$ cat src/rtl/gpio_irq_ctrl.sv
// ---------------------------------------------------------------------------
// gpio_irq_ctrl
//
// Interrupt controller for the GPIO pads (pmod A = [23:16], B = [15:8],
// C = [7:0] in the default 24-pin build). Each pad is synchronised and
// edge-detected with a per-pin polarity. Detected edges latch into PENDING.
// A fixed-priority arbiter picks the lowest enabled pending pin, and the core
// services it through a CLAIM read / COMPLETE write handshake.
//
// Ports
//   clk        system clock
//   rst_n      asynchronous active-low reset
//   gpio_in_i  raw pad levels, asynchronous to clk
//   sel_i      register access request
//   we_i       1 = write, 0 = read
//   addr_i     byte address, only [4:2] decoded
//   wdata_i    write data
//   rdata_o    read data, valid while ack_o = 1, zero otherwise
//   ack_o      one-cycle acknowledge, one cycle after the access cycle
//   irq_o      registered interrupt request to the core
//
// Register map (addr_i[4:2])
//   0 IE        RW  per-pin enable, masks arbitration and irq_o only
//   1 POL       RW  1 = rising edge, 0 = falling edge
//   2 PENDING   R   latched events; write 1 to clear
//   3 CLAIM     R   winner id (pin + 1) and enter service; 0 = none
//   4 COMPLETE  W   wdata[4:0] = id being completed
//   5 STATUS    R   bit0 = in service, bits [12:8] = claimed id
//   6,7         read 0, write ignored, still acknowledged
// ---------------------------------------------------------------------------
module gpio_irq_ctrl #(
    parameter int NUM_PINS    = 24,
    parameter int SYNC_STAGES = 2
) (
    input  logic                clk,
    input  logic                rst_n,
    input  logic [NUM_PINS-1:0] gpio_in_i,
    input  logic                sel_i,
    input  logic                we_i,
    input  logic [7:0]          addr_i,
    input  logic [31:0]         wdata_i,
    output logic [31:0]         rdata_o,
    output logic                ack_o,
    output logic                irq_o
);

    // Register offsets as seen on addr_i[4:2]
    localparam logic [2:0] ADDR_IE       = 3'd0;
    localparam logic [2:0] ADDR_POL      = 3'd1;
    localparam logic [2:0] ADDR_PENDING  = 3'd2;
    localparam logic [2:0] ADDR_CLAIM    = 3'd3;
    localparam logic [2:0] ADDR_COMPLETE = 3'd4;
    localparam logic [2:0] ADDR_STATUS   = 3'd5;

    // Edge detection stays off until the synchroniser and prev flop hold real
    // pad levels, so a pin that is already high at reset is not an event.
    localparam int WARM_CYCLES = SYNC_STAGES + 1;
    localparam int WARM_W      = $clog2(WARM_CYCLES + 1);

    typedef enum logic {
        IDLE       = 1'b0,
        IN_SERVICE = 1'b1
    } svcState_e;

    // -----------------------------------------------------------------------
    // Declarations
    // -----------------------------------------------------------------------
    logic [NUM_PINS-1:0] syncReg [SYNC_STAGES];
    logic [NUM_PINS-1:0] prevLevel;
    logic [NUM_PINS-1:0] syncLevel;
    logic [WARM_W-1:0]   warmCnt;
    logic                warmDone;
    logic [NUM_PINS-1:0] edgeHit;

    logic [NUM_PINS-1:0] ie;
    logic [NUM_PINS-1:0] pol;
    logic [NUM_PINS-1:0] pending;
    logic [NUM_PINS-1:0] pendingNext;
    logic [NUM_PINS-1:0] activeMask;
    logic [NUM_PINS-1:0] w1cMask;
    logic [NUM_PINS-1:0] claimMask;
    logic [4:0]          winnerId;
    logic [4:0]          claimedId;

    svcState_e           state;
    svcState_e           stateNext;
    logic                claimTake;
    logic                completeOk;

    logic                access;
    logic                rdAccess;
    logic                wrAccess;
    logic [2:0]          regSel;
    logic [31:0]         readData;

    // Address/data bits that the register map never looks at.
    logic                unusedBits;
    assign unusedBits = ^{addr_i[7:5], addr_i[1:0], wdata_i[31:NUM_PINS]};

    // -----------------------------------------------------------------------
    // Pad synchroniser and previous-level flop
    // -----------------------------------------------------------------------
    // NOTE: sequential state is assigned with <= so every flop samples the
    // pre-edge value of its neighbour; = here would collapse the chain.
    always_ff @(posedge clk or negedge rst_n) begin
        if (!rst_n) begin
            // NOTE: this array is a flop chain, not a RAM, so every stage is
            // reset; a real memory array would be left unreset.
            for (int s = 0; s < SYNC_STAGES; s++) begin
                syncReg[s] <= '0;
            end
            prevLevel <= '0;
        end else begin
            syncReg[0] <= gpio_in_i;
            for (int s = 1; s < SYNC_STAGES; s++) begin
                syncReg[s] <= syncReg[s-1];
            end
            prevLevel <= syncReg[SYNC_STAGES-1];
        end
    end

    assign syncLevel = syncReg[SYNC_STAGES-1];

    // -----------------------------------------------------------------------
    // Warm-up counter: saturates at WARM_CYCLES after reset release
    // -----------------------------------------------------------------------
    always_ff @(posedge clk or negedge rst_n) begin
        if (!rst_n) begin
            warmCnt <= '0;
        end else if (!warmDone) begin
            warmCnt <= warmCnt + WARM_W'(1);
        end
    end

    assign warmDone = (warmCnt == WARM_W'(WARM_CYCLES));

    // Per-pin edge select: rising where POL=1, falling where POL=0
    assign edgeHit = warmDone
                   ? ((pol & syncLevel & ~prevLevel) | (~pol & ~syncLevel & prevLevel))
                   : '0;

    // -----------------------------------------------------------------------
    // Bus decode: an access is a selected cycle that is not the ack cycle
    // -----------------------------------------------------------------------
    assign access   = sel_i & ~ack_o;
    assign wrAccess = access & we_i;
    assign rdAccess = access & ~we_i;
    assign regSel   = addr_i[4:2];

    // -----------------------------------------------------------------------
    // Fixed-priority arbiter: lowest enabled pending pin wins, id = pin + 1
    // -----------------------------------------------------------------------
    assign activeMask = pending & ie;

    always_comb begin
        // NOTE: default first so every path assigns winnerId and no latch forms.
        winnerId = '0;
        // Scanning downward lets the lowest index overwrite higher ones.
        for (int i = NUM_PINS - 1; i >= 0; i--) begin
            if (activeMask[i]) begin
                winnerId = 5'(i + 1);
            end
        end
    end

    // -----------------------------------------------------------------------
    // Service FSM
    // -----------------------------------------------------------------------
    always_ff @(posedge clk or negedge rst_n) begin
        if (!rst_n) begin
            state <= IDLE;
        end else begin
            state <= stateNext;
        end
    end

    always_comb begin
        stateNext  = state;
        claimTake  = 1'b0;
        completeOk = 1'b0;
        case (state)
            IDLE: begin
                // A CLAIM with nothing to serve is a plain read of 0.
                if (rdAccess && (regSel == ADDR_CLAIM) && (winnerId != 5'd0)) begin
                    claimTake = 1'b1;
                    stateNext = IN_SERVICE;
                end
            end
            IN_SERVICE: begin
                // Only the id that was claimed can close the service window.
                if (wrAccess && (regSel == ADDR_COMPLETE) && (wdata_i[4:0] == claimedId)) begin
                    completeOk = 1'b1;
                    stateNext  = IDLE;
                end
            end
            default: stateNext = IDLE;
        endcase
    end

    // -----------------------------------------------------------------------
    // PENDING update: clears first, then new edges OR'd in so a same-cycle
    // event always survives a W1C or a claim of the same bit.
    // -----------------------------------------------------------------------
    assign w1cMask   = (wrAccess && (regSel == ADDR_PENDING)) ? wdata_i[NUM_PINS-1:0] : '0;
    assign claimMask = claimTake ? (NUM_PINS'(1) << (winnerId - 5'd1)) : '0;

    assign pendingNext = (pending & ~w1cMask & ~claimMask) | edgeHit;

    // -----------------------------------------------------------------------
    // Configuration, pending, claimed id and the registered irq
    // -----------------------------------------------------------------------
    always_ff @(posedge clk or negedge rst_n) begin
        if (!rst_n) begin
            ie        <= '0;
            pol       <= '0;
            pending   <= '0;
            claimedId <= '0;
            irq_o     <= 1'b0;
        end else begin
            if (wrAccess && (regSel == ADDR_IE)) begin
                ie <= wdata_i[NUM_PINS-1:0];
            end
            if (wrAccess && (regSel == ADDR_POL)) begin
                pol <= wdata_i[NUM_PINS-1:0];
            end
            pending <= pendingNext;
            if (claimTake) begin
                claimedId <= winnerId;
            end else if (completeOk) begin
                claimedId <= '0;
            end
            // Built from current register values, so irq_o follows PENDING,
            // IE and state one cycle later.
            irq_o <= (state == IDLE) && (|activeMask);
        end
    end

    // -----------------------------------------------------------------------
    // Read mux and bus response
    // -----------------------------------------------------------------------
    always_comb begin
        readData = '0;
        case (regSel)
            ADDR_IE:      readData[NUM_PINS-1:0] = ie;
            ADDR_POL:     readData[NUM_PINS-1:0] = pol;
            ADDR_PENDING: readData[NUM_PINS-1:0] = pending;
            ADDR_CLAIM:   readData[4:0]          = (state == IDLE) ? winnerId : 5'd0;
            ADDR_STATUS: begin
                readData[0]    = (state == IN_SERVICE);
                readData[12:8] = claimedId;
            end
            default:      readData = '0;
        endcase
    end

    always_ff @(posedge clk or negedge rst_n) begin
        if (!rst_n) begin
            ack_o   <= 1'b0;
            rdata_o <= '0;
        end else begin
            ack_o   <= access;
            rdata_o <= rdAccess ? readData : '0;
        end
    end

endmodule

$ cat config.mk
export PLATFORM = asap7
export DESIGN_NAME = gpio_irq_ctrl
export DESIGN_NICKNAME = d
export VERILOG_FILES = /design/src/rtl/gpio_irq_ctrl.sv
export SDC_FILE = /design/constraint.sdc
export NUM_CORES = 1
export LEC_CHECK = 0
export BUFFER_PORTS_ARGS = -buffer_cell BUFx4_ASAP7_75t_R
export CAP_MARGIN = 20
export CORE_ASPECT_RATIO = 1.1
export CORE_UTILIZATION = 45
export CORNER = BC
export CTS_CLUSTER_SIZE = 12
export DETAILED_ROUTE_END_ITERATION = 10
export PLACE_DENSITY = 0.66
export REMOVE_ABC_BUFFERS = 1
export SETUP_SLACK_MARGIN = 30.0
export SLEW_MARGIN = 15
export SYNTH_ARGS = -nofsm -noshare
export SYNTH_HDL_FRONTEND = slang
export SYNTH_SLANG_ARGS = --single-unit
export TNS_END_PERCENT = 1
$ cat constraint.sdc
# times in ps, capacitances in fF
create_clock -name clk -period 380 [get_ports clk]
set_input_delay 57 -clock clk [delete_from_list [all_inputs] [get_ports clk]]
set_output_delay 57 -clock clk [all_outputs]
set_load 2 [all_outputs]
# Word level (Yosys, flattened, before mapping)
# Index checks and enable logic that the tools add are counted.
[totals] ff_bits=178 memories=0 mem_bits_rw=0 elab_cells=96 mem_bits_ro=0 latchBits=0 in_bits=68 out_inout_bits=34
[op_classes] n_bitwise=20 n_reduce_logical=12 n_eq_ne=7 div_mod_pow=0 n_addsub=2 n_mux=42 order_cmp=0 mul=0 n_shift=1
[ops] operator="$and 24x24->24" count=7
[ops] operator="$mux 5" count=27
[ops] operator="$not 24->24" count=5
[ops] operator="$mux 24" count=4
[ops] operator="$or 24x24->24" count=2
[ops] operator="$pmux 11 s3" count=1
[ops] operator="$reduce_or 24->1" count=1
[ops] operator="$shl 1x5->24 const A" count=1
[ops] operator="$pmux 5 s4" count=1
[ops] operator="$pmux 4 s4" count=1
[ops] operator="$pmux 3 s3" count=1
[ops] operator="$logic_and 1x1->1" count=8
[ops] operator="$eq 3x2->1 const B" count=2
[ops] operator="$eq 3x3->1 const B" count=2
[ops] operator="$eq 5x5->1" count=1
[ops] operator="$mux 1" count=5
[ops] operator="$pmux 1 s5" count=1
[ops] operator="$reduce_bool 5->1" count=1
[ops] operator="$sub 5x1->5 const B" count=1
[ops] operator="$and 1x1->1" count=3
[ops] operator="$eq 3x1->1 const B" count=1
[ops] operator="$logic_not 3->1" count=1
[ops] operator="$not 1->1" count=3
[ops] operator="$add 2x1->2 const B" count=1
[ops] operator="3 further kinds" count=3

# Longest topological paths before layout
# Gate-level depths: netlist of the first run.
[depth] ltp_word=33 ltp_mapped=9 depth_no_buf=8

# Worst setup path after synthesis of the first run
# No wires, ideal clock.
[synth_timing] path_type="register -> register" startpoint="register pending[18]" endpoint="register pending[22]" required_time_ps=374.8 setup_time_ps=5.2 stages_incl_launch_ff=9 arrival_ps=236.3 setup_slack_ps=138.5 n_path_buf=0 path_cell_list="DFFASRHQNx1 -> OA22x2 -> OA211x2 -> OR2x2 -> AO21x2 -> OR3x1 -> OR2x2 -> OR4x1 -> AO21x2"
[synth_between] elab_chain_cells=28
[synth_lines] element="start: declaration" line_no="77" source="logic [NUM_PINS-1:0] pending;"
[synth_lines] element="start signal: assignment" line_no="226" source="pending <= pendingNext;"
[synth_lines] element="$and 24x24->24 *" line_no="153" source="assign activeMask = pending & ie;"
[synth_lines] element="$mux 5 * (19 in series)" line_no="160" source="if (activeMask[i]) begin"
[synth_lines] element="parallel branches: the longest is 4 deep, another holds $sub 5x1->5"
[synth_lines] element="$mux 24 *" line_no="205" source="assign claimMask = claimTake ? (NUM_PINS'(1) << (winnerId - 5'd1)) : '0;"
[synth_lines] element="$not 24->24 *" line_no="207" source="assign pendingNext = (pending & ~w1cMask & ~claimMask) | edgeHit;"
[synth_lines] element="$and 24x24->24 *" line_no="207"
[synth_lines] element="$or 24x24->24 *" line_no="207"
[synth_lines] element="net pendingNext[22]" line_no="78" source="logic [NUM_PINS-1:0] pendingNext;"
# Mark *: on every way through the listed nets, which the timed path passes.
# A chain may end at the register's enable or synchronous reset.

# Final worst setup path of the first run
# Same ends and word-level chain as after synthesis.

==> out/qor.txt, run 1 <==
Outcome: completed
Detailed Place HPWL: 1.80 mm
Area share of the largest cell type after synthesis: 54.9%
Crit end category: flip-flop
Clock transition at the registers of the reported paths: 15 ps
Simple-gate share of the synthesized area: 17.0%
Hold Path Class: in -> reg
Library cells used by synthesis: 34
Area growth, synth to finish: 20.3%
Leakage: 70.9 nW
I/O Pins: 102
Avg Inst Size Synth: 0.149 µm²
R2R depth: 8
Part of the cycle the worst path needs: 71.2%
First-pass GRT wire length: 3.87 mm
Final worst slack: 110 ps
Routed WL: 2.48 mm
Critical path class: reg -> reg
Clock Skews: 4.90 ps
Fin Hold WS: 5.26 ps
WP data required: 439 ps
GRT Resource Usage Total: 8.94%
TritonCTS Buffers: 17
Pwr/cell area: 12,200 nW/µm²
Worst Path Max Fanout: 5
Fraction of the mapped netlist area in adder cells: 0%
Routability Congestion: 0.571
Antenna Nets Post-Route: 0
Detailed-route vias per instance: 6.72
Synth top area cells: DFFASRHQNx1, AO21x1, INVx1
Antenna Cells: 0
DRC Markers: 0
Max Freq: 3.70 GHz
Total number of vias: 8,347
Most frequent cells in the layout: DFFASRHQNx1, TIEHIx1, INVx1
CTS Root Cell: BUFx4
CTS Buffer Depth: 2
Number of max-cap violations: 0
Share of cells above drive strength 1: 23.5%
Syn Inst Count: 824
Synthesis warning total: 1
Crit path to: pending[22]$_DFF_PN0_
Initial drt markers: 221
H-tree levels: 4
CTS tree: done
Worst rel slew slack: 17.3%
Xor/xnor share of the synthesized area: 0.783%
Mapped Area: 123 µm²
Chip height: 19.3 µm
Largest net degree at the start of global routing: 69
Count of final hold-check violations: 0
Horiz. Die Dim: 17.8 µm
Post-place setup slack: 98.3 ps
Reg-to-reg setup timing slack: 110 ps
Compound-cell area share of the yosys netlist: 20.0%
Pins over their slew limit: 0
VDD IR max: 0.00507 V
Clock Latency Late Sink: 65 ps
Reg-to-Reg End: pending[22]$_DFF_PN0_
Nets: 1,172
WP data arrival: 330 ps
Wirelength per Cell: 2.00 µm
Leading area contributor after synthesis: DFFASRHQNx1
CTS sink count: 178
Gr ovfl total: 0
Worst slew pin tran: 265 ps
Launching point of the worst reg2reg path: pending[18]$_DFF_PN0_
Post-synthesis sequential area ratio: 54.9%
Main combinational cell family by area after synthesis: compound AO/OA/AOI/OAI gates
Final Critical Period: 270 ps
Vias in the first global route: 7,604
Number of cell rows: 63
RSZ-0062 raised after global routing: no
Critical Path Source: pending[18]$_DFF_PN0_
Drt first pass iters: 4
IO buf count: 80
Setup-failing EPs final: 0
#FFs+latches synth: 178
Starting Density: 46.0%
Final TNS setup: 0 ps
Design Power: 1.80 mW
Startpoint types: flip-flop
Die Area: 343 µm²
Core footprint: 267 µm²
-- flip-flops by register name, indices dropped and copies added (netlist names) --
name	flops
irq_o	1
syncReg	24
claimedId	5
state	1
ack_o	1
warmCnt	2
pending	24
pol	24
syncLevel	24
rdata_o	24
ie	24
prevLevel	24
-- metal layers --
layer	wire length [µm]	part of all wire, %	track usage (%)
M4	195	7.9	2.24
M7	0	0	0
M6	0	0	0
M3	1250	50	18.5
M5	78	3.1	2.51
M2	961	39	20.5
-- area by class of cell --
| cell class | count | area (µm²) |
|---|---|---|
| tie | 186 | 8.14 |
| multi-input combinational | 465 | 46.4 |
| timing repair buffer | 113 | 10.9 |
| clock inverter | 11 | 1.09 |
| fill | 1435 | 119 |
| tap | 126 | 3.67 |
| sequential | 178 | 67.5 |
| clock buffer | 20 | 4.01 |
| inverter | 143 | 6.28 |
-- stage by stage --
step / cell area (µm²) / util (%) / std cells
after global placement: 141 / 52.7 / 1186
after global routing: 148 / 55.3 / 1242
final: 148 / 55.3 / 1242
after detailed placement: 141 / 52.7 / 1186
after floorplan: 128 / - / 972
after CTS: 148 / 55.3 / 1241
-- kinds of logic after synthesis --
| kind of cell | Yosys count |
|---|---|
| XOR/XNOR | 6 |
| flip-flops | 178 |
| AND/OR/NAND/NOR | 235 |
| other | 2 |
| buffers and inverters | 179 |
| AO/OA/AOI/OAI | 224 |
-- power by group --
group	switching (mW)	internal, mW	total, mW	leakage, nW
logic	0.213	0.222	0.436	45.1
registers	0.0960	0.669	0.765	21.1
clock network	0.285	0.317	0.602	4.68
total	0.594	1.21	1.80	70.9
-- synth_stat cells (all sizes together) --
cell / count
AND2: 39
AND3: 34
AND4: 7
AND5: 2
AO21: 111
AO22: 1
AO221: 8
AO32: 3
AOI21: 12
AOI22: 1
BUF: 36
DFFASRHQN: 178
INV: 143
NAND2: 26
NAND3: 1
NOR2: 70
OA21: 23
OA211: 6
OA22: 18
OA222: 7
OA33: 1
OAI21: 9
OAI22: 24
OR2: 15
OR3: 34
OR4: 7
TIEHI: 1
TIELO: 1
XNOR2: 1
XOR2: 5
-- what timing repair did --
action / 4_1_cts / 5_1_grt
hold endpoints to repair: 24 / 1
setup buffers: 0 / 0
hold buffers: 24 / 1
resized for setup: 0 / 0
-- worst min-delay path by stage --
stage	slack, ps	cells past startpoint	startpoint	endpoint
CTS	2	2	gpio_in_i[17]	syncReg[41]$_DFF_PN0_
finish	5	2	gpio_in_i[17]	syncReg[41]$_DFF_PN0_
floorplan	31	1	syncReg[24]$_DFF_PN0_	syncLevel[0]$_DFF_PN0_
global placement	31	1	syncReg[32]$_DFF_PN0_	syncLevel[8]$_DFF_PN0_
detailed placement	31	1	syncReg[39]$_DFF_PN0_	syncLevel[15]$_DFF_PN0_
global route	0.4	2	gpio_in_i[17]	syncReg[41]$_DFF_PN0_
-- worst max-delay path, stage by stage, from the launching register on --
cell	delay, ps
DFFASRHQNx1	55
OA22x2	29
OA211x2	29
OR2x2	19
AO21x2	24
OR3x1	32
OR2x2	25
OR4x1	30
AO21x2	18
(Power assumes the default switching activity.)
==> run 2: changes to the inputs <==
--- a/config.mk
+++ b/config.mk
@@ -12,7 +12,7 @@
 export CORNER = BC
 export CTS_CLUSTER_SIZE = 12
 export DETAILED_ROUTE_END_ITERATION = 10
-export PLACE_DENSITY = 0.66
+export PLACE_DENSITY = 0.68
 export REMOVE_ABC_BUFFERS = 1
 export SETUP_SLACK_MARGIN = 30.0
 export SLEW_MARGIN = 15
==> constraint.sdc (replaced) <==
# times in ps, capacitances in fF
create_clock -name clk -period 230 [get_ports clk]
set_input_delay 34.5 -clock clk [delete_from_list [all_inputs] [get_ports clk]]
set_output_delay 34.5 -clock clk [all_outputs]
set_load 2 [all_outputs]
==> out/qor.txt, run 2 (same netlist as run 1, synthesis figures left out) <==
Wirelength per Cell: 1.91 µm (-4.4%)
Count of final hold-check violations: 0 (unchanged)
Worst rel slew slack: 67.9% (+51 points)
H-tree levels: 4 (unchanged)
Clock Skews: 5.88 ps (+0.976 ps)
Die Area: 343 µm² (unchanged)
Post-route insts no fill: 1,421 (+14%)
Gr ovfl total: 0 (unchanged)
Number of max-cap violations: 0 (unchanged)
DRC Markers: 0 (unchanged)
R2R depth: 8 (unchanged)
Final worst slack: -10.2 ps (-120 ps)
Post-place setup slack: -10.6 ps (-109 ps)
Detailed Place HPWL: 1.92 mm (+6.7%)
WP data required: 290 ps (-149 ps)
Initial drt markers: 235 (+6.3%)
Detailed-route vias per instance: 6.40 (-4.8%)
Number of cell rows: 63 (unchanged)
CP top delay family: compound AO/OA/AOI/OAI gates
Worst Path Max Fanout: 5 (unchanged)
P_int: 2.10 mW (+74%)
Vias in the first global route: 8,452 (+11%)
Routing usage on M2: 22.0% (+1.5 points)
Share of cells above drive strength 1: 34.8% (+11 points)
Placed instance area: 148 µm² (+4.9%)
Hold Path Class: in -> reg
CTS sink count: 178 (unchanged)
Top cell by count, worst path: AO21x2
Startpoint types: flip-flop
Largest net degree at the start of global routing: 50 (-28%)
Starting Density: 46.0% (unchanged)
P_sw: 1.03 mW (+73%)
Crit end category: flip-flop
Antenna Cells: 0 (unchanged)
Stages on the worst setup path: 8 (unchanged)
Worst slew pin tran: 103 ps (-162 ps)
Core footprint: 267 µm² (unchanged)
CTS tree: done
Area growth, synth to finish: 32.4%
Outcome: finished, violations left
Worst path bufs/invs: 0 (unchanged)
Slowest-stage cell, CP: DFFASRHQNx1
Critical path class: reg -> reg
Leakage: 82.9 nW (+17%)
Drt first pass iters: 4 (unchanged)
Chip height: 19.3 µm (unchanged)
GR peak layer: M2
FILL cells: 1,451 (+1.1%)
Core Util, Final: 60.9% (+5.5 points)
Pins over their slew limit: 0 (unchanged)
IO buf count: 80 (unchanged)
Hold path depth: 3 (+1)
Total number of vias: 9,089 (+8.9%)
M4 Resource Use GR: 2.42% (+0.18 points)
TritonCTS Buffers: 17 (unchanged)
Max Freq: 4.16 GHz (+13%)
Setup-failing EPs final: 22 (+22)
Sequential cell area: 67.5 µm² (unchanged)
Final instance area: 163 µm² (+10%)
Combinational share of power: 29.3% (+5.1 points)
Final TNS setup: -91.2 ps (-91.2 ps)
VDD IR max: 0.00869 V (+71%)
M3 usage: 21.0% (+2.4 points)
Nets: 1,350 (+15%)
Most frequent cells in the layout: DFFASRHQNx1, TIEHIx1, INVx1
Violations in the final reports: setup timing
Register share of total power: 39.5% (-2.9 points)
CTS Buffer Depth: 2 (unchanged)
Horiz. Die Dim: 17.8 µm (unchanged)
Part of the cycle the worst path needs: 104% (+33 points)
Clock share of power: 31.2% (-2.2 points)
I/O Pins: 102 (unchanged)
Pwr/cell area: 19,200 nW/µm² (+58%)
Final Critical Period: 240 ps (-30.3 ps)
Cells along the critical path: OA22x2 > AO221x1 > AO21x1 > AO21x2 > OR3x1 > OR2x2 > OR4x1 > AO21x2
CTS Root Cell: BUFx4
RSZ-0062 raised after global routing: yes
First-pass GRT wire length: 4.25 mm (+9.6%)
Sw Share: 32.8% (-0.14 points)
CP max stage delay: 52 ps (-3 ps)
WP data arrival: 300 ps (-30 ps)
Routability Congestion: 0.588 (+2.9%)
Clock transition at the registers of the reported paths: 15 ps (about the same)
Design Power: 3.13 mW (+74%)
Area of the multi-input gates: 46.6 µm² (+0.57%)
Antenna Nets Post-Route: 0 (unchanged)
Clock Latency Late Sink: 66 ps (about the same)
Fin Hold WS: 3.81 ps (-1.45 ps)
Routed WL: 2.72 mm (+9.3%)
GRT Resource Usage Total: 9.79% (+0.85 points)
Placed cells: 1,261 (+6.3%)
-- run 2: cell count changes in the layout (fill, tap and decap cells not counted), moves of 2 or more --
cell / before / now
NOR2x1: 70 / 68
AO21x1: 109 / 106
BUFx3: 5 / 80
NOR2x2: 0 / 2
BUFx6f: 3 / 8
INVx5: 9 / 5
AND3x1: 34 / 32
INVx4: 2 / 6
AND3x2: 0 / 2
BUFx2: 25 / 124
AO21x2: 2 / 5
-- run 2: what timing repair did --
item                                   CTS  global route
endpoints found under the hold margin  113             7
setup buffers                            4             1
setup endpoints to repair               34            34
pin swaps                               26            19
gates resized for setup                  8             2
hold buffers                           118             5
-- run 2: power by group through the flow --
| stage | Clock [mW] | Combinational, mW | Sequential, mW |
|---|---|---|---|
| detailed placement | 0 | 0.844 | 1.26 |
| floorplan | 0 | 0.566 | 1.26 |
| global placement | 0 | 0.838 | 1.26 |
| global route | 1.02 | 0.954 | 1.25 |
| CTS | 0.987 | 0.906 | 1.24 |
| finish | 0.976 | 0.919 | 1.24 |
-- run 2: path summary, 6_finish.rpt --
| check | from | end | slack, ps |
|---|---|---|---|
| setup reg to reg | ie[6]$_DFFE_PN0P_ | pending[22]$_DFF_PN0_ | -10 |
| hold / removal | wdata_i[4] | pol[4]$_DFFE_PN0P_ | 4 |
| hold reg to reg | syncReg[43]$_DFF_PN0_ | syncLevel[19]$_DFF_PN0_ | 29 |
| min in group asynchronous | rst_n | syncReg[31]$_DFF_PN0_ | 13 |
| setup / recovery | ie[6]$_DFFE_PN0P_ | pending[22]$_DFF_PN0_ | -10 |
| max in group asynchronous | rst_n | syncReg[38]$_DFF_PN0_ | 177 |
-- run 2: tightest hold or removal path: cells and delay by family --
family                 cells  cell delay [ps]
buffers and inverters      2               30
AOI/OAI and AO/OA          1               16
-- run 2: final cells by class --
class	count	area share (%)
Sequential cell	178	41.5
Multi-Input combinational cell	465	28.7
Timing Repair Buffer	291	15.5
Tie cell	186	5.00
Inverter	143	3.87
Clock buffer	20	2.37
Tap cell	126	2.26
Clock inverter	12	0.833
-- run 2: layer usage --
layer	vias to the layer above	routed length, µm
M1	3455	-
M4	68	213
M5	0	67
M6	0	0
M3	454	1420
M7	-	0
M2	5112	1010
==> run 3: changes to the inputs <==
--- a/config.mk
+++ b/config.mk
@@ -8,11 +8,10 @@
 export BUFFER_PORTS_ARGS = -buffer_cell BUFx4_ASAP7_75t_R
 export CAP_MARGIN = 20
 export CORE_ASPECT_RATIO = 1.1
-export CORE_UTILIZATION = 45
+export CORE_UTILIZATION = 42
 export CORNER = BC
 export CTS_CLUSTER_SIZE = 12
 export DETAILED_ROUTE_END_ITERATION = 10
-export PLACE_DENSITY = 0.68
 export REMOVE_ABC_BUFFERS = 1
 export SETUP_SLACK_MARGIN = 30.0
 export SLEW_MARGIN = 15
==> out/qor.txt, run 3 (same netlist as run 1, synthesis figures left out) <==
Setup-failing EPs final: 12 (-45%)
P_sw: 1.06 mW (+2.7%)
Leakage: 83.8 nW (+1.0%)
Fin Hold WS: 3.01 ps (-0.801 ps)
CTS sink count: 178 (unchanged)
TritonCTS Buffers: 17 (unchanged)
Antenna Nets Post-Route: 0 (unchanged)
Starting Density: 42.4% (-3.5 points)
Reg-to-Reg End: pending[22]$_DFF_PN0_
GRT Resource Usage Total: 9.50% (-0.30 points)
M4 WL post-DR: 236 µm (+11%)
Vias in the first global route: 8,592 (+1.7%)
First-pass GRT wire length: 4.34 mm (+2.1%)
Number of max-cap violations: 0 (unchanged)
Gr ovfl total: 0 (unchanged)
CP max stage delay: 48 ps (-4 ps)
DRC Markers: 0 (unchanged)
I/O Pins: 102 (unchanged)
Wirelength per Cell: 1.94 µm (+1.3%)
Register share of total power: 39.0% (-0.5 points)
Initial drt markers: 170 (-28%)
H-tree levels: 4 (unchanged)
Clock share of power: 31.4% (+0.2 points)
Total number of vias: 9,192 (+1.1%)
Highest metal used: M5
WP data required: 289 ps (about the same)
CTS Root Cell: BUFx4
Number of cell rows: 66 (+4.8%)
Nets: 1,360 (+0.74%)
Launching point of the worst reg2reg path: pending[12]$_DFF_PN0_
CTS tree: done
Largest net degree at the start of global routing: 64 (+28%)
Final worst slack: -6.99 ps (+3.18 ps)
WP data arrival: 296 ps (-4 ps)
Hold path depth: 3 (unchanged)
Core Util, Final: 56.8% (-4.1 points)
Routed WL: 2.78 mm (+2.5%)
RSZ-0062 raised after global routing: yes
Placed instance area: 149 µm² (+0.49%)
Clock Skews: 4.90 ps (-0.980 ps)
VDD IR max: 0.00718 V (-17%)
Clock transition at the registers of the reported paths: 16 ps (about the same)
Share of cells above drive strength 1: 35.0% (+0.19 points)
Antenna Cells: 0 (unchanged)
Count of final hold-check violations: 0 (unchanged)
Most frequent cells in the layout: DFFASRHQNx1, TIEHIx1, INVx1
Hold path start: sel_i
Part of the cycle the worst path needs: 103% (-1.4 points)
Slowest-stage cell, CP: DFFASRHQNx1
Core footprint: 290 µm² (+8.4%)
Area growth, synth to finish: 33.7%
Die Area: 365 µm² (+6.4%)
Pins over their slew limit: 0 (unchanged)
CTS Buffer Depth: 2 (unchanged)
Startpoint types: flip-flop
Design Power: 3.17 mW (+1.1%)
R2R depth: 9 (+1)
Worst slew pin tran: 146 ps (+43.3 ps)
Worst rel slew slack: 54.4% (-14 points)
Detailed Place HPWL: 2.03 mm (+5.5%)
Final Critical Period: 237 ps (-3.18 ps)
Hold Path Class: in -> reg
P_int: 2.11 mW (+0.29%)
Detailed-route vias per instance: 6.40 (about the same)
IO buf count: 80 (unchanged)
Drt first pass iters: 4 (unchanged)
Chip height: 19.9 µm (+3.1%)
WL M2: 1.03 mm (+1.6%)
Reg-to-reg setup timing slack: -7 ps (+3 ps)
Combinational share of power: 29.6% (+0.3 points)
Hold endpoint: ack_o$_DFF_PN0_
Horiz. Die Dim: 18.3 µm (+3.1%)
Violations in the final reports: setup timing
Max Freq: 4.22 GHz (+1.3%)
M3 routed WL: 1.43 mm (+0.56%)
Critical path class: reg -> reg
Crit end category: flip-flop
Final instance area: 164 µm² (+1.0%)
Pwr/cell area: 19,300 nW/µm² (about the same)
Routability Congestion: 0.577 (-1.8%)
Outcome: finished, violations left
Sw Share: 33.3% (+0.52 points)
Cells along the critical path: BUFx3 > OA22x2 > OAI21x1 > OR2x2 > AO21x2 > OR3x1 > OR2x2 > OR4x1 > AO21x2
Clock Latency Late Sink: 65 ps (about the same)
Worst Path Max Fanout: 4 (-1)
## run 3: cell count changes in the layout (fill, tap and decap cells not counted), moves of 2 or more
cell	delta
CKINVDCx6p67	+2
INVx3	+2
INVx5	+2
NOR2x2	-2
NOR2x1	+2
INVx4	-6
BUFx3	+6
## run 3: final cells by class
cell class | instances | area [µm²]
fillers | 1617 | 125
flip-flops and latches | 178 | 67.5
multi-input cells | 466 | 46.6
repair buffers | 300 | 26.1
tie cells | 186 | 8.14
inverters | 143 | 6.30
well taps | 132 | 3.85
clock buffers | 19 | 3.72
clock inverters | 13 | 2.20
## run 3: how the worst max path moves through the flow
stage	start	endpoint	slack (ps)	cells after the start
after global placement	pending[12]$_DFF_PN0_	pending[19]$_DFF_PN0_	-10	8
final	pending[12]$_DFF_PN0_	pending[22]$_DFF_PN0_	-7	9
after floorplan	addr_i[3]	pol[0]$_DFFE_PN0P_	-36	4
after global routing	pending[14]$_DFF_PN0_	pending[22]$_DFF_PN0_	-11	8
after CTS	pending[14]$_DFF_PN0_	pending[22]$_DFF_PN0_	-6	8
after detailed placement	pending[12]$_DFF_PN0_	pending[19]$_DFF_PN0_	-12	8
## run 3: metal layers
| layer | global-route usage, % | vias up |
|---|---|---|
| M7 | 0 | - |
| M3 | 20.0 | 470 |
| M1 | - | 3477 |
| M2 | 21.2 | 5162 |
| M6 | 0 | 0 |
| M4 | 2.58 | 83 |
| M5 | 2.54 | 0 |
## run 3: what timing repair did
action                                  4_1_cts  5_1_grt
pin swaps                                    32       24
endpoints found under the setup margin       32       35
hold buffers                                116        9
setup buffers                                 4        1
resized for setup                             8        1
endpoints found under the hold margin       174       11
gates cloned                                  1        0
## run 3: power by group through the flow
stage | registers (mW) | clock network [mW] | logic [mW]
3_3_place_gp | 1.26 | 0 | 0.853
3_5_place_dp | 1.26 | 0 | 0.859
6_report | 1.24 | 0.994 | 0.937
4_1_cts | 1.24 | 1.01 | 0.928
5_1_grt | 1.24 | 1.04 | 0.978
2_1_floorplan | 1.26 | 0 | 0.566
## run 3: through the flow
step	setup TNS, ps	setup slack (ps)	cells
floorplan	-948	-36.4	972
global placement	-61.1	-10.1	1274
detailed placement	-78.9	-11.7	1274
CTS	-24.3	-6.06	1427
global route	-104	-11.0	1437
finish	-33.1	-6.99	1437
## run 3: worst max-delay path, delay by kind of cell, from the launching register on
family / cells / cell delay [ps]
compound gates: 4 / 73
flops: 1 / 48
simple gates: 4 / 91
buf+inv: 1 / 17
